[src/rtl/mips_multicycle_ctrl_if.sv]
// Datapath/memory-facing signal bundle of the multicycle MIPS controller.
// The controller side uses the master modport; the datapath/memory side uses slave.
interface mips_multicycle_ctrl_if #(
    parameter int CNT_WIDTH = 32
);
    logic [5:0]           OpCode;
    logic [5:0]           funct;
    logic                 imem_ready;
    logic                 dmem_ready;
    logic                 RegDst;
    logic                 Jump;
    logic                 Branch;
    logic                 MemRead;
    logic                 MemToReg;
    logic                 MemWrite;
    logic                 ALUSrc;
    logic                 RegWrite;
    logic                 Link;
    logic                 JR;
    logic                 PC_en;
    logic [1:0]           ALUOp;
    logic [2:0]           state;
    logic                 illegal_instr;
    logic                 mem_error;
    logic [CNT_WIDTH-1:0] instr_count;

    modport master (
        input  OpCode, funct, imem_ready, dmem_ready,
        output RegDst, Jump, Branch, MemRead, MemToReg, MemWrite, ALUSrc,
               RegWrite, Link, JR, PC_en, ALUOp, state, illegal_instr,
               mem_error, instr_count
    );

    modport slave (
        output OpCode, funct, imem_ready, dmem_ready,
        input  RegDst, Jump, Branch, MemRead, MemToReg, MemWrite, ALUSrc,
               RegWrite, Link, JR, PC_en, ALUOp, state, illegal_instr,
               mem_error, instr_count
    );
endinterface

[src/rtl/mips_multicycle_ctrl.sv]
// Multicycle MIPS sequencing controller: steps each instruction through
// FETCH/DECODE/EXEC/MEM/WB and drives the datapath control strobes.
module mips_multicycle_ctrl #(
    parameter int MEM_TIMEOUT = 16,
    parameter int CNT_WIDTH   = 32
) (
    input  logic                   clk,
    input  logic                   reset,
    mips_multicycle_ctrl_if.master bus
);
    typedef enum logic [2:0] {
        FETCH  = 3'd0,
        DECODE = 3'd1,
        EXEC   = 3'd2,
        MEM    = 3'd3,
        WB     = 3'd4
    } state_t;

    localparam logic [5:0] OP_RTYPE = 6'b000000;
    localparam logic [5:0] OP_LW    = 6'b100011;
    localparam logic [5:0] OP_SW    = 6'b101011;
    localparam logic [5:0] OP_BEQ   = 6'b000100;
    localparam logic [5:0] OP_ADDI  = 6'b001000;
    localparam logic [5:0] OP_J     = 6'b000010;
    localparam logic [5:0] OP_JAL   = 6'b000011;
    localparam logic [5:0] FN_JR    = 6'b001000;
    localparam int         WAIT_W   = (MEM_TIMEOUT > 1) ? $clog2(MEM_TIMEOUT) : 1;

    typedef struct packed {
        logic       reg_dst;
        logic       jump;
        logic       branch;
        logic       mem_read;
        logic       mem_write;
        logic       mem_to_reg;
        logic       alu_src;
        logic       reg_write;
        logic       link;
        logic       jr;
        logic [1:0] alu_op;
        logic       legal;
    } dec_t;

    function automatic dec_t decode(input logic [5:0] op, input logic [5:0] fn);
        dec_t d;
        d       = '0;
        d.legal = 1'b1;
        case (op)
            OP_RTYPE: begin
                d.reg_dst = 1'b1;
                d.alu_op  = 2'b10;
                if (fn == FN_JR) d.jr = 1'b1;
                else             d.reg_write = 1'b1;
            end
            OP_LW:   begin d.alu_src = 1'b1; d.mem_to_reg = 1'b1; d.mem_read = 1'b1; d.reg_write = 1'b1; end
            OP_SW:   begin d.alu_src = 1'b1; d.mem_write = 1'b1; end
            OP_BEQ:  begin d.branch = 1'b1; d.alu_op = 2'b01; end
            OP_ADDI: begin d.alu_src = 1'b1; d.reg_write = 1'b1; end
            OP_J:    d.jump = 1'b1;
            OP_JAL:  begin d.jump = 1'b1; d.link = 1'b1; d.reg_write = 1'b1; end
            default: d.legal = 1'b0;
        endcase
        return d;
    endfunction

    state_t               st, nxt_state;
    logic [5:0]           op_q, funct_q, nxt_op, nxt_fn;
    logic                 abort_q, nxt_abort;
    logic [WAIT_W-1:0]    wait_q, nxt_wait;
    logic [CNT_WIDTH-1:0] cnt_q;
    logic                 is_mem, busy, in_mem, in_wb;
    dec_t                 nd;

    assign is_mem          = (op_q == OP_LW) || (op_q == OP_SW);
    assign bus.state       = st;
    assign bus.instr_count = cnt_q;

    always_comb begin
        nxt_state = st;
        nxt_op    = op_q;
        nxt_fn    = funct_q;
        nxt_abort = abort_q;
        nxt_wait  = wait_q;
        case (st)
            FETCH: if (bus.imem_ready) begin
                nxt_state = DECODE;
                nxt_op    = bus.OpCode;
                nxt_fn    = bus.funct;
                nxt_abort = 1'b0;
            end
            DECODE: nxt_state = decode(op_q, funct_q).legal ? EXEC : WB;
            EXEC: begin
                nxt_state = is_mem ? MEM : WB;
                nxt_wait  = '0;
            end
            MEM: begin
                if (bus.dmem_ready) begin
                    nxt_state = WB;
                end else if (MEM_TIMEOUT > 0 && wait_q == WAIT_W'(MEM_TIMEOUT - 1)) begin
                    nxt_state = WB;
                    nxt_abort = 1'b1;
                end else begin
                    nxt_wait = wait_q + 1'b1;
                end
            end
            default: nxt_state = FETCH;
        endcase
        // Outputs are registered, so they are decoded for the state being entered.
        nd     = decode(nxt_op, nxt_fn);
        busy   = (nxt_state != FETCH);
        in_mem = (nxt_state == MEM);
        in_wb  = (nxt_state == WB);
    end

    always_ff @(posedge clk) begin
        op_q    <= nxt_op;
        funct_q <= nxt_fn;
        if (!reset) begin
            st                <= FETCH;
            cnt_q             <= '0;
            wait_q            <= '0;
            abort_q           <= 1'b0;
            bus.RegDst        <= 1'b0;
            bus.Jump          <= 1'b0;
            bus.Branch        <= 1'b0;
            bus.MemRead       <= 1'b0;
            bus.MemToReg      <= 1'b0;
            bus.MemWrite      <= 1'b0;
            bus.ALUSrc        <= 1'b0;
            bus.RegWrite      <= 1'b0;
            bus.Link          <= 1'b0;
            bus.JR            <= 1'b0;
            bus.PC_en         <= 1'b0;
            bus.ALUOp         <= 2'b00;
            bus.illegal_instr <= 1'b0;
            bus.mem_error     <= 1'b0;
        end else begin
            st      <= nxt_state;
            wait_q  <= nxt_wait;
            abort_q <= nxt_abort;
            if (in_wb) cnt_q <= cnt_q + 1'b1;
            bus.RegDst        <= busy && nd.reg_dst;
            bus.Jump          <= busy && nd.jump;
            bus.Branch        <= busy && nd.branch;
            bus.MemToReg      <= busy && nd.mem_to_reg;
            bus.ALUSrc        <= busy && nd.alu_src;
            bus.Link          <= busy && nd.link;
            bus.JR            <= busy && nd.jr;
            bus.ALUOp         <= busy ? nd.alu_op : 2'b00;
            bus.MemRead       <= in_mem && nd.mem_read;
            bus.MemWrite      <= in_mem && nd.mem_write;
            // An aborted memory access must not commit a register write.
            bus.RegWrite      <= in_wb && nd.reg_write && !nxt_abort;
            bus.PC_en         <= in_wb;
            bus.illegal_instr <= in_wb && !nd.legal;
            bus.mem_error     <= in_wb && nxt_abort;
        end
    end
endmodule

[src/flat_wrapper.sv]
// flat-port wrapper written by rule: the top's interface ports become plain ports
module mips_multicycle_ctrl_flat 
#(
    parameter int MEM_TIMEOUT = 16,
    parameter int CNT_WIDTH   = 32
)
  (clk, reset, bus_OpCode, bus_funct, bus_imem_ready, bus_dmem_ready, bus_RegDst, bus_Jump, bus_Branch, bus_MemRead, bus_MemToReg, bus_MemWrite, bus_ALUSrc, bus_RegWrite, bus_Link, bus_JR, bus_PC_en, bus_ALUOp, bus_state, bus_illegal_instr, bus_mem_error, bus_instr_count);
  mips_multicycle_ctrl_if #(.CNT_WIDTH(CNT_WIDTH)) bus_i ();
  input  logic clk;
  input  logic reset;
  input wire logic [$bits(bus_i.OpCode)-1:0] bus_OpCode;
  input wire logic [$bits(bus_i.funct)-1:0] bus_funct;
  input wire logic [$bits(bus_i.imem_ready)-1:0] bus_imem_ready;
  input wire logic [$bits(bus_i.dmem_ready)-1:0] bus_dmem_ready;
  output wire logic [$bits(bus_i.RegDst)-1:0] bus_RegDst;
  output wire logic [$bits(bus_i.Jump)-1:0] bus_Jump;
  output wire logic [$bits(bus_i.Branch)-1:0] bus_Branch;
  output wire logic [$bits(bus_i.MemRead)-1:0] bus_MemRead;
  output wire logic [$bits(bus_i.MemToReg)-1:0] bus_MemToReg;
  output wire logic [$bits(bus_i.MemWrite)-1:0] bus_MemWrite;
  output wire logic [$bits(bus_i.ALUSrc)-1:0] bus_ALUSrc;
  output wire logic [$bits(bus_i.RegWrite)-1:0] bus_RegWrite;
  output wire logic [$bits(bus_i.Link)-1:0] bus_Link;
  output wire logic [$bits(bus_i.JR)-1:0] bus_JR;
  output wire logic [$bits(bus_i.PC_en)-1:0] bus_PC_en;
  output wire logic [$bits(bus_i.ALUOp)-1:0] bus_ALUOp;
  output wire logic [$bits(bus_i.state)-1:0] bus_state;
  output wire logic [$bits(bus_i.illegal_instr)-1:0] bus_illegal_instr;
  output wire logic [$bits(bus_i.mem_error)-1:0] bus_mem_error;
  output wire logic [$bits(bus_i.instr_count)-1:0] bus_instr_count;
  assign bus_i.OpCode = bus_OpCode;
  assign bus_i.funct = bus_funct;
  assign bus_i.imem_ready = bus_imem_ready;
  assign bus_i.dmem_ready = bus_dmem_ready;
  assign bus_RegDst = bus_i.RegDst;
  assign bus_Jump = bus_i.Jump;
  assign bus_Branch = bus_i.Branch;
  assign bus_MemRead = bus_i.MemRead;
  assign bus_MemToReg = bus_i.MemToReg;
  assign bus_MemWrite = bus_i.MemWrite;
  assign bus_ALUSrc = bus_i.ALUSrc;
  assign bus_RegWrite = bus_i.RegWrite;
  assign bus_Link = bus_i.Link;
  assign bus_JR = bus_i.JR;
  assign bus_PC_en = bus_i.PC_en;
  assign bus_ALUOp = bus_i.ALUOp;
  assign bus_state = bus_i.state;
  assign bus_illegal_instr = bus_i.illegal_instr;
  assign bus_mem_error = bus_i.mem_error;
  assign bus_instr_count = bus_i.instr_count;
  mips_multicycle_ctrl #(.MEM_TIMEOUT(MEM_TIMEOUT), .CNT_WIDTH(CNT_WIDTH)) u_core (.clk(clk), .reset(reset), .bus(bus_i));
endmodule
[config.mk]
export PLATFORM = asap7
export DESIGN_NAME = mips_multicycle_ctrl_flat
export DESIGN_NICKNAME = d
export VERILOG_FILES = /design/src/rtl/mips_multicycle_ctrl_if.sv /design/src/rtl/mips_multicycle_ctrl.sv /design/src/flat_wrapper.sv
export SDC_FILE = /design/constraint.sdc
export NUM_CORES = 1
export LEC_CHECK = 0
export BUFFER_PORTS_ARGS = -buffer_cell BUFx2_ASAP7_75t_R
export CORE_MARGIN = 3
export CORE_UTILIZATION = 57
export CORNER = WC
export DETAILED_ROUTE_END_ITERATION = 6
export GPL_ROUTABILITY_DRIVEN = 0
export GPL_TIMING_DRIVEN = 0
export PLACE_DENSITY = 0.9
export SLEW_MARGIN = 20
export SYNTH_ARGS = -nofsm -noshare
export SYNTH_HDL_FRONTEND = slang
export SYNTH_SLANG_ARGS = --single-unit
export TNS_END_PERCENT = 100
[constraint.sdc]
# times in ps, capacitances in fF
create_clock -name clk -period 690 [get_ports clk]
set_clock_uncertainty 5 [all_clocks]
set_input_delay 34.5 -clock clk [delete_from_list [all_inputs] [get_ports clk]]
set_output_delay 34.5 -clock clk [all_outputs]
set_load 1 [all_outputs]
# Word-level counts from Yosys, hierarchy flattened
# Index checks and enable logic that the tools add are counted.
dict set report totals {
  regBits 67
  inputBits 16
  output_inout_bits 50
}
dict set report classes {
  n_addsub 2
  n_eq_ne 21
  mux 32
  reduce_logical 28
}
# op n
set op_table {}
lappend op_table {{adder 32 x 1 -> 32 bit (second input constant)} 1}
lappend op_table {{equality test 6 x 2 -> 1 bit (second input constant)} 4}
lappend op_table {{equality test 6 bit (second input constant)} 4}
lappend op_table {{2-to-1 mux 6 bit} 4}
lappend op_table {{equality test 6 x 4 -> 1 bit (second input constant)} 3}
lappend op_table {{2-to-1 mux 1 bit} 16}
lappend op_table {{2-to-1 mux 3 bit} 5}
lappend op_table {{OR reduction 7 bit} 2}
lappend op_table {{logical AND 1 bit} 13}
lappend op_table {{equality test 6 x 3 -> 1 bit (second input constant)} 2}
lappend op_table {{zero test 6 bit} 2}
lappend op_table {{case mux 3 bit (4 select lines)} 1}
lappend op_table {{equality test 3 x 2 -> 1 bit (second input constant)} 3}
lappend op_table {{2-to-1 mux 4 bit} 2}
lappend op_table {{case mux 4 bit (2 select lines)} 1}
lappend op_table {{OR reduction 3 bit} 2}
lappend op_table {{adder 4 x 1 -> 4 bit (second input constant)} 1}
lappend op_table {{equality test 4 bit (second input constant)} 1}
lappend op_table {{inequality test 2 bit (second input constant)} 2}
lappend op_table {{case mux 1 bit (2 select lines)} 2}
lappend op_table {{case mux 2 bit (2 select lines)} 1}
lappend op_table {{equality test 3 x 1 -> 1 bit (second input constant)} 1}
lappend op_table {{equality test 3 bit (second input constant)} 1}
lappend op_table {{zero test 3 bit} 1}
lappend op_table {{other kinds (7)} 8}

# Depth between registers and ports, before layout
# Gate-level depths: netlist of the first run.
dict set report logic_depth {
  ltp_word 9
  depth_mapped 8
}

# Worst setup path before layout of the first run
# OpenSTA, ideal clock, no wires.
dict set report synth_path {
  path_kind {register -> register}
  start {register u_core.cnt_q[4] (netlist: u_core.bus.instr_count[4])}
  end {register u_core.cnt_q[28] (netlist: u_core.bus.instr_count[28])}
  synth_period_minus_slack_ps 507.2
  slack_ps 182.8
  t_arrival_ps 493.0
  setup_time_ps 9.2
  stages_incl_launch_ff 9
  cell_sequence {DFFHQNx1 OR4x1 OR5x1 BUFx6f OR2x2 BUFx6f OR4x1 OA21x2 OA21x2}
}
dict set report synth_between {
  elab_chain_cells 1
}
# item line
set synth_rtl {}
lappend synth_rtl {{start: declaration} mips_multicycle_ctrl.sv:70} ;# logic [CNT_WIDTH-1:0] cnt_q;
lappend synth_rtl {{start signal: assignment} mips_multicycle_ctrl.sv:141} ;# if (in_wb) cnt_q <= cnt_q + 1'b1;
lappend synth_rtl {{adder 32 x 1 -> 32 bit} mips_multicycle_ctrl.sv:141}
# No other way between the ends.
# A chain may end at the register's enable or synchronous reset.

# Worst setup path after layout of the first run
dict set report layout_path {
  start {register u_core.wait_q[2]}
  end {register u_core.cnt_q[25] (netlist: u_core.bus.instr_count[25])}
}
dict set report layout_between {
  elab_chain_cells 5
}
# item line
set layout_rtl {}
lappend layout_rtl {{start: declaration} mips_multicycle_ctrl.sv:69} ;# logic [WAIT_W-1:0] wait_q, nxt_wait;
lappend layout_rtl {{start signal: assignment} mips_multicycle_ctrl.sv:139} ;# wait_q <= nxt_wait;
lappend layout_rtl {{equality test 4 bit} mips_multicycle_ctrl.sv:99} ;# end else if (MEM_TIMEOUT > 0 && wait_q == WAIT_W'(MEM_TIMEOUT - 1)) begin
lappend layout_rtl {{2-to-1 mux 3 bit} mips_multicycle_ctrl.sv:99}
lappend layout_rtl {{2-to-1 mux 3 bit} mips_multicycle_ctrl.sv:97} ;# if (bus.dmem_ready) begin
lappend layout_rtl {{case mux 3 bit (4 select lines)} mips_multicycle_ctrl.sv:84} ;# case (st)
lappend layout_rtl {{equality test 3 bit} mips_multicycle_ctrl.sv:112} ;# in_wb = (nxt_state == WB);
# No other way between the ends.

==> results.toml, run 1 <==
[detailed_routing]
num_vias = 3820
drtAntennaViolNets = 0
routed_wl_um = 1098
firstDrtPassIters = 3
drc = 0
drt-vias-per-instance = 6.846
drt-initial-drc-count = 67
routedWlPerCell_um = 1.968

[layout]
n_antenna_cell = 0
area_growth_pct = 20.11
nets = 503
n_fill_cell = 400
fin_util_pct = 71.53
layout-drive-gt1-share_pct = 40.85

[outcome]
status = "complete, no violations"

[floorplanning]
rows = 33
dieArea_um2 = 232.4
start_util_pct = 59.55
die_x_um = 15.24
boundaryPins = 66
die_y_um = 15.24
core-area_um2 = 81.79

[synthesis]
yosys_most_used_dff = "DFFHQNx1"
synth_area_um2 = 48.71
ys_types = 32
ys_seq_area_share_pct = 39.51
synth_cells = 398
ys_warn_count = 1
synth_seq_cells = 66
synthArstFlopShare_pct = 0
avgSynthCellArea_um2 = 0.1224
syn_nets = 414

[worst_setup_path]
critical_path.cell_chain = "OR4x1 > AO21x1 > NOR2x1 > AO32x1 > BUFx2 > BUFx2 > AND3x1 > OA21x2"
crit_slowest_cell = "DFFHQNx1"
crit_path_start_kind = "flip-flop"
ff2ff_setup_slack_ps = 147
crit_buf_inv = 2
critPathRequiredTime_ps = 761
critPathTopFamily = "simple AND/OR/NAND/NOR gates"
rr_endpoint = "u_core.bus.instr_count[25]"
path_class = "flip-flop to flip-flop"
cp_common_cell = "BUFx2"
critPathMaxStageDelay_ps = 105
timing.rr.start = "u_core.wait_q[2]"
cp_max_fo = 10
critPathArrivalTime_ps = 614
worst-r2r-cell-count = 8
cp-end-kind = "flip-flop"

[clocking]
root_buffer = "BUFx2"
clock-sinks = 66
clkTransAtPathRegs_ps = 56
cts_tree = "done"
cts_buffer_depth = 2
cts_setup_buffers = 0
numCtsBuffers = 9
clock_latency_ps = 99
cts.htree.levels = 3

[pwr]
power.density_nw_per_um2 = 3448
leakage_nw = 781.9
vdd_drop_max_mv = 1.459

[hold_path]
hp-start = "bus_dmem_ready"
hold_path.class = "primary input to flip-flop"
worstHoldEndpoint = "u_core.wait_q[0]"
min_path_cells = 4

[sta]
rsz0062_at_grt = "no"
period_share_pct = 78.66
hold_violations = 0
drv_slew = 0
fin_crit_ps = 542.8
worstMarginPinSlew_ps = 96.08
tns_ps = 0
fmax_mhz = 1842
final-setup-viol-count = 0
relSlewSlack_pct = 69.97

[place]
port_buffers = 65
dp_hpwl_um = 850

[grt]
grtUsageTotal_pct = 5.648
grt_pass1_vias = 3499
grt.overflow.total = 0
grt_max_degree = 13
grt_pass1_wl_um = 1692

[run]
drv_cap = 0
[cells in the mapped netlist, types with 2 or more instances]
cell	instances	share of area, %
DFFHQNx1	66	40
INVx1	65	5.8
AND2x2	28	5.0
NOR2x1	25	4.5
AND3x1	21	3.8
OR3x1	21	3.8
AO21x1	20	3.6
BUFx2	19	2.8
OA21x2	19	4.0
OA211x2	15	3.6
OR2x2	14	2.5
OR4x1	12	2.5
NAND2x1	9	1.6
OAI21x1	9	2.2
AOI21x1	8	1.9
OR5x1	8	1.9
AND5x1	7	1.7
AND4x1	4	0.84
NOR3x1	4	1.3
AOI211x1	3	1.1
AOI221x1	3	1.3
AOI22x1	3	0.90
AO32x1	2	0.48
BUFx3	2	0.36
BUFx6f	2	0.60
INVx2	2	0.24
XNOR2x2	2	0.66
[registers in the layout, summed over array words and instances (netlist names)]
name / flops
u_core.abort_q: 1
u_core.bus.MemWrite: 1
u_core.bus.state: 3
u_core.bus.JR: 1
u_core.bus.MemToReg: 1
u_core.bus.RegWrite: 1
u_core.bus.mem_error: 1
u_core.bus.RegDst: 1
u_core.bus.Jump: 1
u_core.bus.instr_count: 32
u_core.bus.MemRead: 1
u_core.bus.Branch: 1
u_core.bus.ALUSrc: 1
u_core.bus.illegal_instr: 1
u_core.op_q: 6
u_core.wait_q: 4
u_core.funct_q: 6
u_core.bus.ALUOp: 2
u_core.bus.Link: 1
[worst max-delay path by stage]
stage,from,to,slack (ps),depth (start not counted)
after floorplan,u_core.bus.instr_count[4],u_core.bus.instr_count[28],183,8
after global routing,u_core.bus.state[0],u_core.bus.RegWrite,134,8
after detailed placement,u_core.wait_q[2],u_core.bus.instr_count[25],164,8
after global placement,u_core.bus.instr_count[4],u_core.bus.instr_count[28],164,8
final,u_core.wait_q[2],u_core.bus.instr_count[25],147,8
after CTS,u_core.bus.state[0],u_core.bus.RegWrite,151,8
[stage by stage]
| stage | std cells | total power, mW | area (um2) | setup slack [ps] | hold slack [ps] |
|---|---|---|---|---|---|
| 2_1_floorplan | 398 | 0.1209 | 48.71 | 182.8 | 42.24 |
| 3_3_place_gp | 529 | 0.1257 | 55.37 | 163.6 | 72.52 |
| 3_5_place_dp | 529 | 0.1261 | 55.37 | 163.8 | 72.36 |
| 4_1_cts | 558 | 0.2016 | 58.51 | 150.6 | 2.845 |
| 5_1_grt | 558 | 0.2059 | 58.51 | 133.5 | 1.582 |
| 6_report | 558 | 0.2017 | 58.51 | 147.2 | 4.708 |
[layout by cell type, fill, tap and decap left out, drive strengths merged]
cell / n
AND2: 28
AND3: 22
AND4: 4
AND5: 7
AO21: 21
AO32: 2
AOI21: 8
AOI211: 3
AOI22: 3
AOI221: 3
BUF: 114
DFFHQN: 66
INV: 70
NAND2: 9
NAND3: 1
NOR2: 25
NOR3: 4
OA21: 19
OA211: 15
OA221: 1
OAI21: 9
OR2: 14
OR3: 21
OR4: 12
OR5: 8
XNOR2: 2
XOR2: 1
[worst min-delay path, stage by stage]
cell	delay, ps
BUFx2	25
NOR2x1	20
AO21x1	33
AND3x1	24
[cells by family (layout without fill, tap and decap cells)]
group,Yosys count,after routing,synth area share [%]
AND/OR/NAND/NOR,155,155,29.99
buffers and inverters,90,184,9.877
AO/OA/AOI/OAI,84,84,19.63
flip-flops,66,66,39.51
XOR/XNOR,3,3,0.9877
[routing by layer]
metal,routed length (um),up-vias,global-route usage (%)
M7,0,-,0
M5,59,0,2.284
M3,523,256,11.09
M2,373,1979,10.91
M6,0,0,0
M1,-,1527,-
M4,142,58,3.321
[power by group]
group | leakage, nW | internal (mW) | switching [mW]
clock | 40.7 | 0.0442 | 0.0339
sequential | 174 | 0.0933 | 0.00251
combinational | 567 | 0.0121 | 0.0149
total | 782 | 0.150 | 0.0513
[repair_timing]
item                                   CTS  global route
gates resized for setup                  0             0
hold buffers                            13             0
endpoints found under the hold margin   13             0
[layout make-up]
cell class                 instances  area, um2  area share, %
buffer                            23      1.852          3.165
tap                               66      1.925          3.289
multi-input combinational        242      24.65          42.14
clock buffer                      13      1.939          3.314
timing repair buffer              78      5.686          9.718
inverter                          67      2.960          5.059
clock inverter                     3     0.2479         0.4236
sequential                        66      19.25          32.89
Note: power is estimated with default switching activity, not from simulation.
==> run 2: changes to the inputs <==
CORE_UTILIZATION = 51   (was 57)
PLACE_DENSITY = 0.86   (was 0.9)
clock period = 485 ps   (was 690 ps; I/O delays follow)
==> run 2 against run 1 <==
Net effect: die area grew 7.1%; power is 29% higher; first-iteration DRC count is 19% higher; hold slack improved by 0.95 ps; highest routed layer unchanged; critical path depth shrank 1; cell count rose by 10%.
==> results.toml, run 2 (synthesized netlist as in run 1, its figures left out) <==
[floorplanning]
die_x_um = 15.77
die_y_um = 15.77
dieArea_um2 = 248.8
core-area_um2 = 91.85
rows = 35
boundaryPins = 66
start_util_pct = 53.03

[layout]
layout_commonest_cell = "BUFx2"
multi_input_area_um2 = 24.99
regArea_um2 = 19.25
layout-drive-gt1-share_pct = 47.71
largest_register_ffs = 32
area_growth_pct = 27.84
n_fill_cell = 427
fin_area_um2 = 62.27
layout_common_cells = "BUFx2 (152), DFFHQNx1 (66), INVx1 (64)"
nets = 556
n_antenna_cell = 0

[worst_setup_path]
critPathRequiredTime_ps = 554
startpoint = "u_core.bus.state[1]"
path_class = "flip-flop to flip-flop"
crit_path_start_kind = "flip-flop"
ff2ff_setup_slack_ps = 1
timing.rr.start = "u_core.bus.state[1]"
cp_max_fo = 6
critPathArrivalTime_ps = 553
cp-end-kind = "flip-flop"

[clocking]
cts_tree = "done"
clkTransAtPathRegs_ps = 61
cts_buffer_depth = 2
numCtsBuffers = 9
clock_latency_ps = 101
clock-sinks = 66
cts.htree.levels = 3
root_buffer = "BUFx2"

[hold_path]
hold_path.class = "primary input to flip-flop"
hp-start = "reset"

[grt]
grt.overflow.total = 0
grt_pass1_wl_um = 1780
grt_pass1_vias = 3669
grtUsageTotal_pct = 5.519
grt_max_degree = 14

[place]
port_buffers = 65
dp_hpwl_um = 844.1
dpl_cell_area_um2 = 55.59
pre_cts_slack_ps = -37.22

[sta]
worstMarginPinSlew_ps = 101.4
hold_violations = 0
fmax_mhz = 2067
fin_crit_ps = 483.9
finalHoldWorstSlack_ps = 5.658
period_share_pct = 99.77
relSlewSlack_pct = 68.31
setup_slack_ps = 1.103
final-setup-viol-count = 0
drv_slew = 0

[detailed_routing]
drt-vias-per-instance = 6.706
drc = 0
drtAntennaViolNets = 0
wl_m2_um = 408
dr_wl_m4_um = 171
drt-initial-drc-count = 80
firstDrtPassIters = 4
routed_wl_um = 1245
num_vias = 4124
routedWlPerCell_um = 2.024
m3_length_um = 611

[pwr]
vdd_drop_max_mv = 1.700
power.density_nw_per_um2 = 4167
leakage_nw = 844.9

[run]
drv_cap = 0

[outcome]
status = "complete, no violations"
==> run 2: changes by cell type in the layout (fill, tap and decap cells not counted), moves of 2 or more <==
cell | before | now
BUFx2 | 106 | 152
BUFx3 | 2 | 5
BUFx6f | 2 | 5
AND4x1 | 4 | 2
AND4x2 | 0 | 2
BUFx10 | 2 | 0
BUFx24 | 2 | 0
INVx6 | 0 | 2
==> run 2: timing repair <==
item / in CTS / in global routing
hold endpoints to repair: 23 / 4
cloned: 0 / 2
setup buffers: 29 / 16
pin swaps: 8 / 13
hold buffers: 18 / 4
setup endpoints to repair: 34 / 25
resized for setup: 5 / 8
==> run 2: per-stage QoR <==
step | utilization, % | total power [mW] | instances | setup TNS, ps
after detailed placement | 60.52 | 0.1793 | 533 | -253.9
final | 67.79 | 0.2595 | 615 | 0
after global placement | 60.52 | 0.1788 | 533 | -212.4
after floorplan | - | 0.1719 | 398 | -18.58
after global routing | 67.79 | 0.2654 | 615 | -23.99
after CTS | 66.05 | 0.2523 | 596 | 0
==> run 2: routing by layer <==
layer | vias to the layer above | global-route usage (%) | share of wire [%]
M6 | 0 | 0 | 0
M2 | 2150 | 10.76 | 33
M7 | - | 0 | 0
M5 | 0 | 2.179 | 4.3
M1 | 1633 | - | -
M4 | 50 | 3.013 | 14
M3 | 291 | 10.97 | 49
==> run 2: worst max-delay path, stage by stage, from the launching register on <==
cell and delay, ps:
DFFHQNx1 98, INVx1 48, OR4x1 59, BUFx3 40, AO21x2 40, AND4x2 68
AND3x2 53, AND4x1 46
==> run 2: worst paths after layout <==
| check | to | cells past startpoint |
|---|---|---|
| hold reg to reg | u_core.wait_q[3] | 2 |
| hold / removal | u_core.bus.instr_count[11] | 5 |
| setup / recovery | u_core.bus.JR | 7 |
| setup reg to reg | u_core.bus.JR | 7 |
==> run 2: layout make-up <==
| cell class | count | area share (%) |
|---|---|---|
| inverter | 67 | 4.776 |
| sequential | 66 | 30.91 |
| timing repair buffer | 134 | 15.92 |
| clock inverter | 7 | 1.054 |
| tap | 70 | 3.278 |
| buffer | 20 | 2.880 |
| multi-input combinational | 242 | 40.13 |
| clock buffer | 9 | 1.054 |
==> run 2: power breakdown <==
group	internal [mW]	total, mW	switching (mW)
logic	0.0231	0.0494	0.0256
clock network	0.0218	0.0739	0.0522
registers	0.133	0.136	0.00319
==> run 3: changes to the inputs <==
SETUP_SLACK_MARGIN = 10.0   (was not set)
==> run 3 against run 2 <==
Net effect: the flow now finishes with violations (setup timing); via count grew 3.9%; core utilization grew 2.6 points; non-clock buffer count grew 4; critical path type unchanged; largest cell class unchanged; largest power group is now the clock network.
==> results.toml, run 3 (synthesized netlist as in run 1, its figures left out) <==
[detailed_routing]
routed_wl_um = 1337
drtAntennaViolNets = 0
drt-vias-per-instance = 6.921
firstDrtPassIters = 6
routedWlPerCell_um = 2.160
num_vias = 4284
drc = 0
drt-initial-drc-count = 90

[layout]
n_antenna_cell = 0
layout-drive-gt1-share_pct = 48.45
layout_commonest_cell = "BUFx2"
nets = 560
fin_util_pct = 70.38
area_growth_pct = 32.71
regArea_um2 = 19.25
multi_input_area_um2 = 25.11
largest_register_ffs = 32
layout_common_cells = "BUFx2 (149), DFFHQNx1 (66), INVx1 (65)"
n_fill_cell = 431

[worst_setup_path]
critical_path.cell_chain = "BUFx3 > BUFx3 > AND5x2 > NOR2x2 > BUFx3 > AOI22x1 > BUFx3 > OAI21x1 > OA211x2 > BUFx3"
crit_slowest_cell = "DFFHQNx1"
worst-r2r-cell-count = 10
timing.rr.start = "u_core.bus.state[0]"
cp-end-kind = "flip-flop"
critPathRequiredTime_ps = 579
cp_common_cell = "BUFx3"
ff2ff_setup_slack_ps = -5
setup.worst_path.end = "u_core.bus.instr_count[18]"
critPathMaxStageDelay_ps = 93
rr_endpoint = "u_core.bus.instr_count[18]"
path_class = "flip-flop to flip-flop"
startpoint = "u_core.bus.state[0]"
cp_max_fo = 6
crit_path_start_kind = "flip-flop"
critPathArrivalTime_ps = 584

[clocking]
numCtsBuffers = 9
cts.htree.levels = 3
clock-sinks = 66
clock_latency_ps = 100
root_buffer = "BUFx2"
cts_tree = "done"
cts_buffer_depth = 2
clkTransAtPathRegs_ps = 59

[sta]
rsz0062_at_grt = "yes"
setup_slack_ps = -4.533
fmax_mhz = 2043
final-setup-viol-count = 3
worstMarginPinSlew_ps = 104.7
hold_violations = 0
drv_slew = 0
finalHoldWorstSlack_ps = 7.121
fin_crit_ps = 489.5
relSlewSlack_pct = 67.30
period_share_pct = 100.9

[outcome]
status = "finished, violations left"
failed_checks = "setup timing"

[grt]
grt_pass1_vias = 3842
grtUsageTotal_pct = 5.875
grt_pass1_wl_um = 1881
grt_max_degree = 13
grt.overflow.total = 0

[pwr]
total_power_mw = 0.3288
power.density_nw_per_um2 = 5086
vdd_drop_max_mv = 2.365
leakage_nw = 909.2

[floorplanning]
boundaryPins = 66
die_y_um = 15.77
dieArea_um2 = 248.8
core-area_um2 = 91.85
die_x_um = 15.77
rows = 35
start_util_pct = 53.03

[place]
port_buffers = 65
dp_hpwl_um = 853.2

[run]
drv_cap = 0

[hold_path]
hold_path.class = "primary input to flip-flop"
==> run 3: changes by cell type in the layout (fill, tap and decap cells not counted), sizes merged <==
cell	previous run	this run
BUF	163	173
INV	74	68
==> run 3: critical path: cells and delay by family (launching register included) <==
kind | cells | cell delay, ps
buffers and inverters | 5 | 170
AND/OR/NAND/NOR | 2 | 102
flip-flops | 1 | 93
AO/OA/AOI/OAI | 3 | 117
==> run 3: layer usage <==
metal | routed length (um) | part of all wire (%) | GRT usage, %
M3 | 653 | 49 | 11.91
M7 | 0 | 0 | 0
M2 | 412 | 31 | 10.89
M6 | 0 | 0 | 0
M5 | 96 | 7.2 | 2.548
M4 | 175 | 13 | 3.312
==> run 3: how the worst min path moves through the flow <==
stage,start,to,slack (ps),cells past startpoint
after floorplan,bus_funct[0],u_core.funct_q[0],32,1
after global placement,bus_funct[1],u_core.funct_q[1],62,2
after detailed placement,bus_funct[0],u_core.funct_q[0],63,2
after CTS,bus_funct[1],u_core.funct_q[1],0.9,4
after global routing,bus_OpCode[2],u_core.op_q[2],5,5
final,bus_OpCode[2],u_core.op_q[2],7,5
==> run 3: power by group <==
part	leakage, nW	internal, mW	total, mW	switching (mW)
Sequential	174	0.133	0.136	0.00315
Clock	57.6	0.0933	0.142	0.0489
Combinational	678	0.0237	0.0504	0.0260
==> run 3: final cells by class <==
class / count / area share (%)
Multi-Input combinational cell: 242 / 38.84
Sequential cell: 66 / 29.77
Timing Repair Buffer: 137 / 15.83
Inverter: 67 / 4.601
Clock buffer: 15 / 4.353
Buffer: 21 / 3.338
Tap cell: 70 / 3.157
Clock inverter: 1 / 0.1128
==> run 3: through the flow <==
stage	setup slack [ps]	cell area [um2]	instances	setup TNS, ps
global placement	-35.18	55.65	533	-179.3
finish	-4.533	64.65	619	-5.039
global route	-7.889	64.65	619	-16.02
floorplan	-18.58	48.87	398	-18.58
detailed placement	-38.40	55.65	533	-236.2
CTS	2.891	62.49	601	0
==> run 3: repair_timing <==
item                                    4_1_cts  5_1_grt
endpoints found under the hold margin        23        6
hold buffers                                 17        6
setup buffers                                35       14
pin swaps                                     8        8
resized for setup                             5       18
endpoints found under the setup margin       37       19
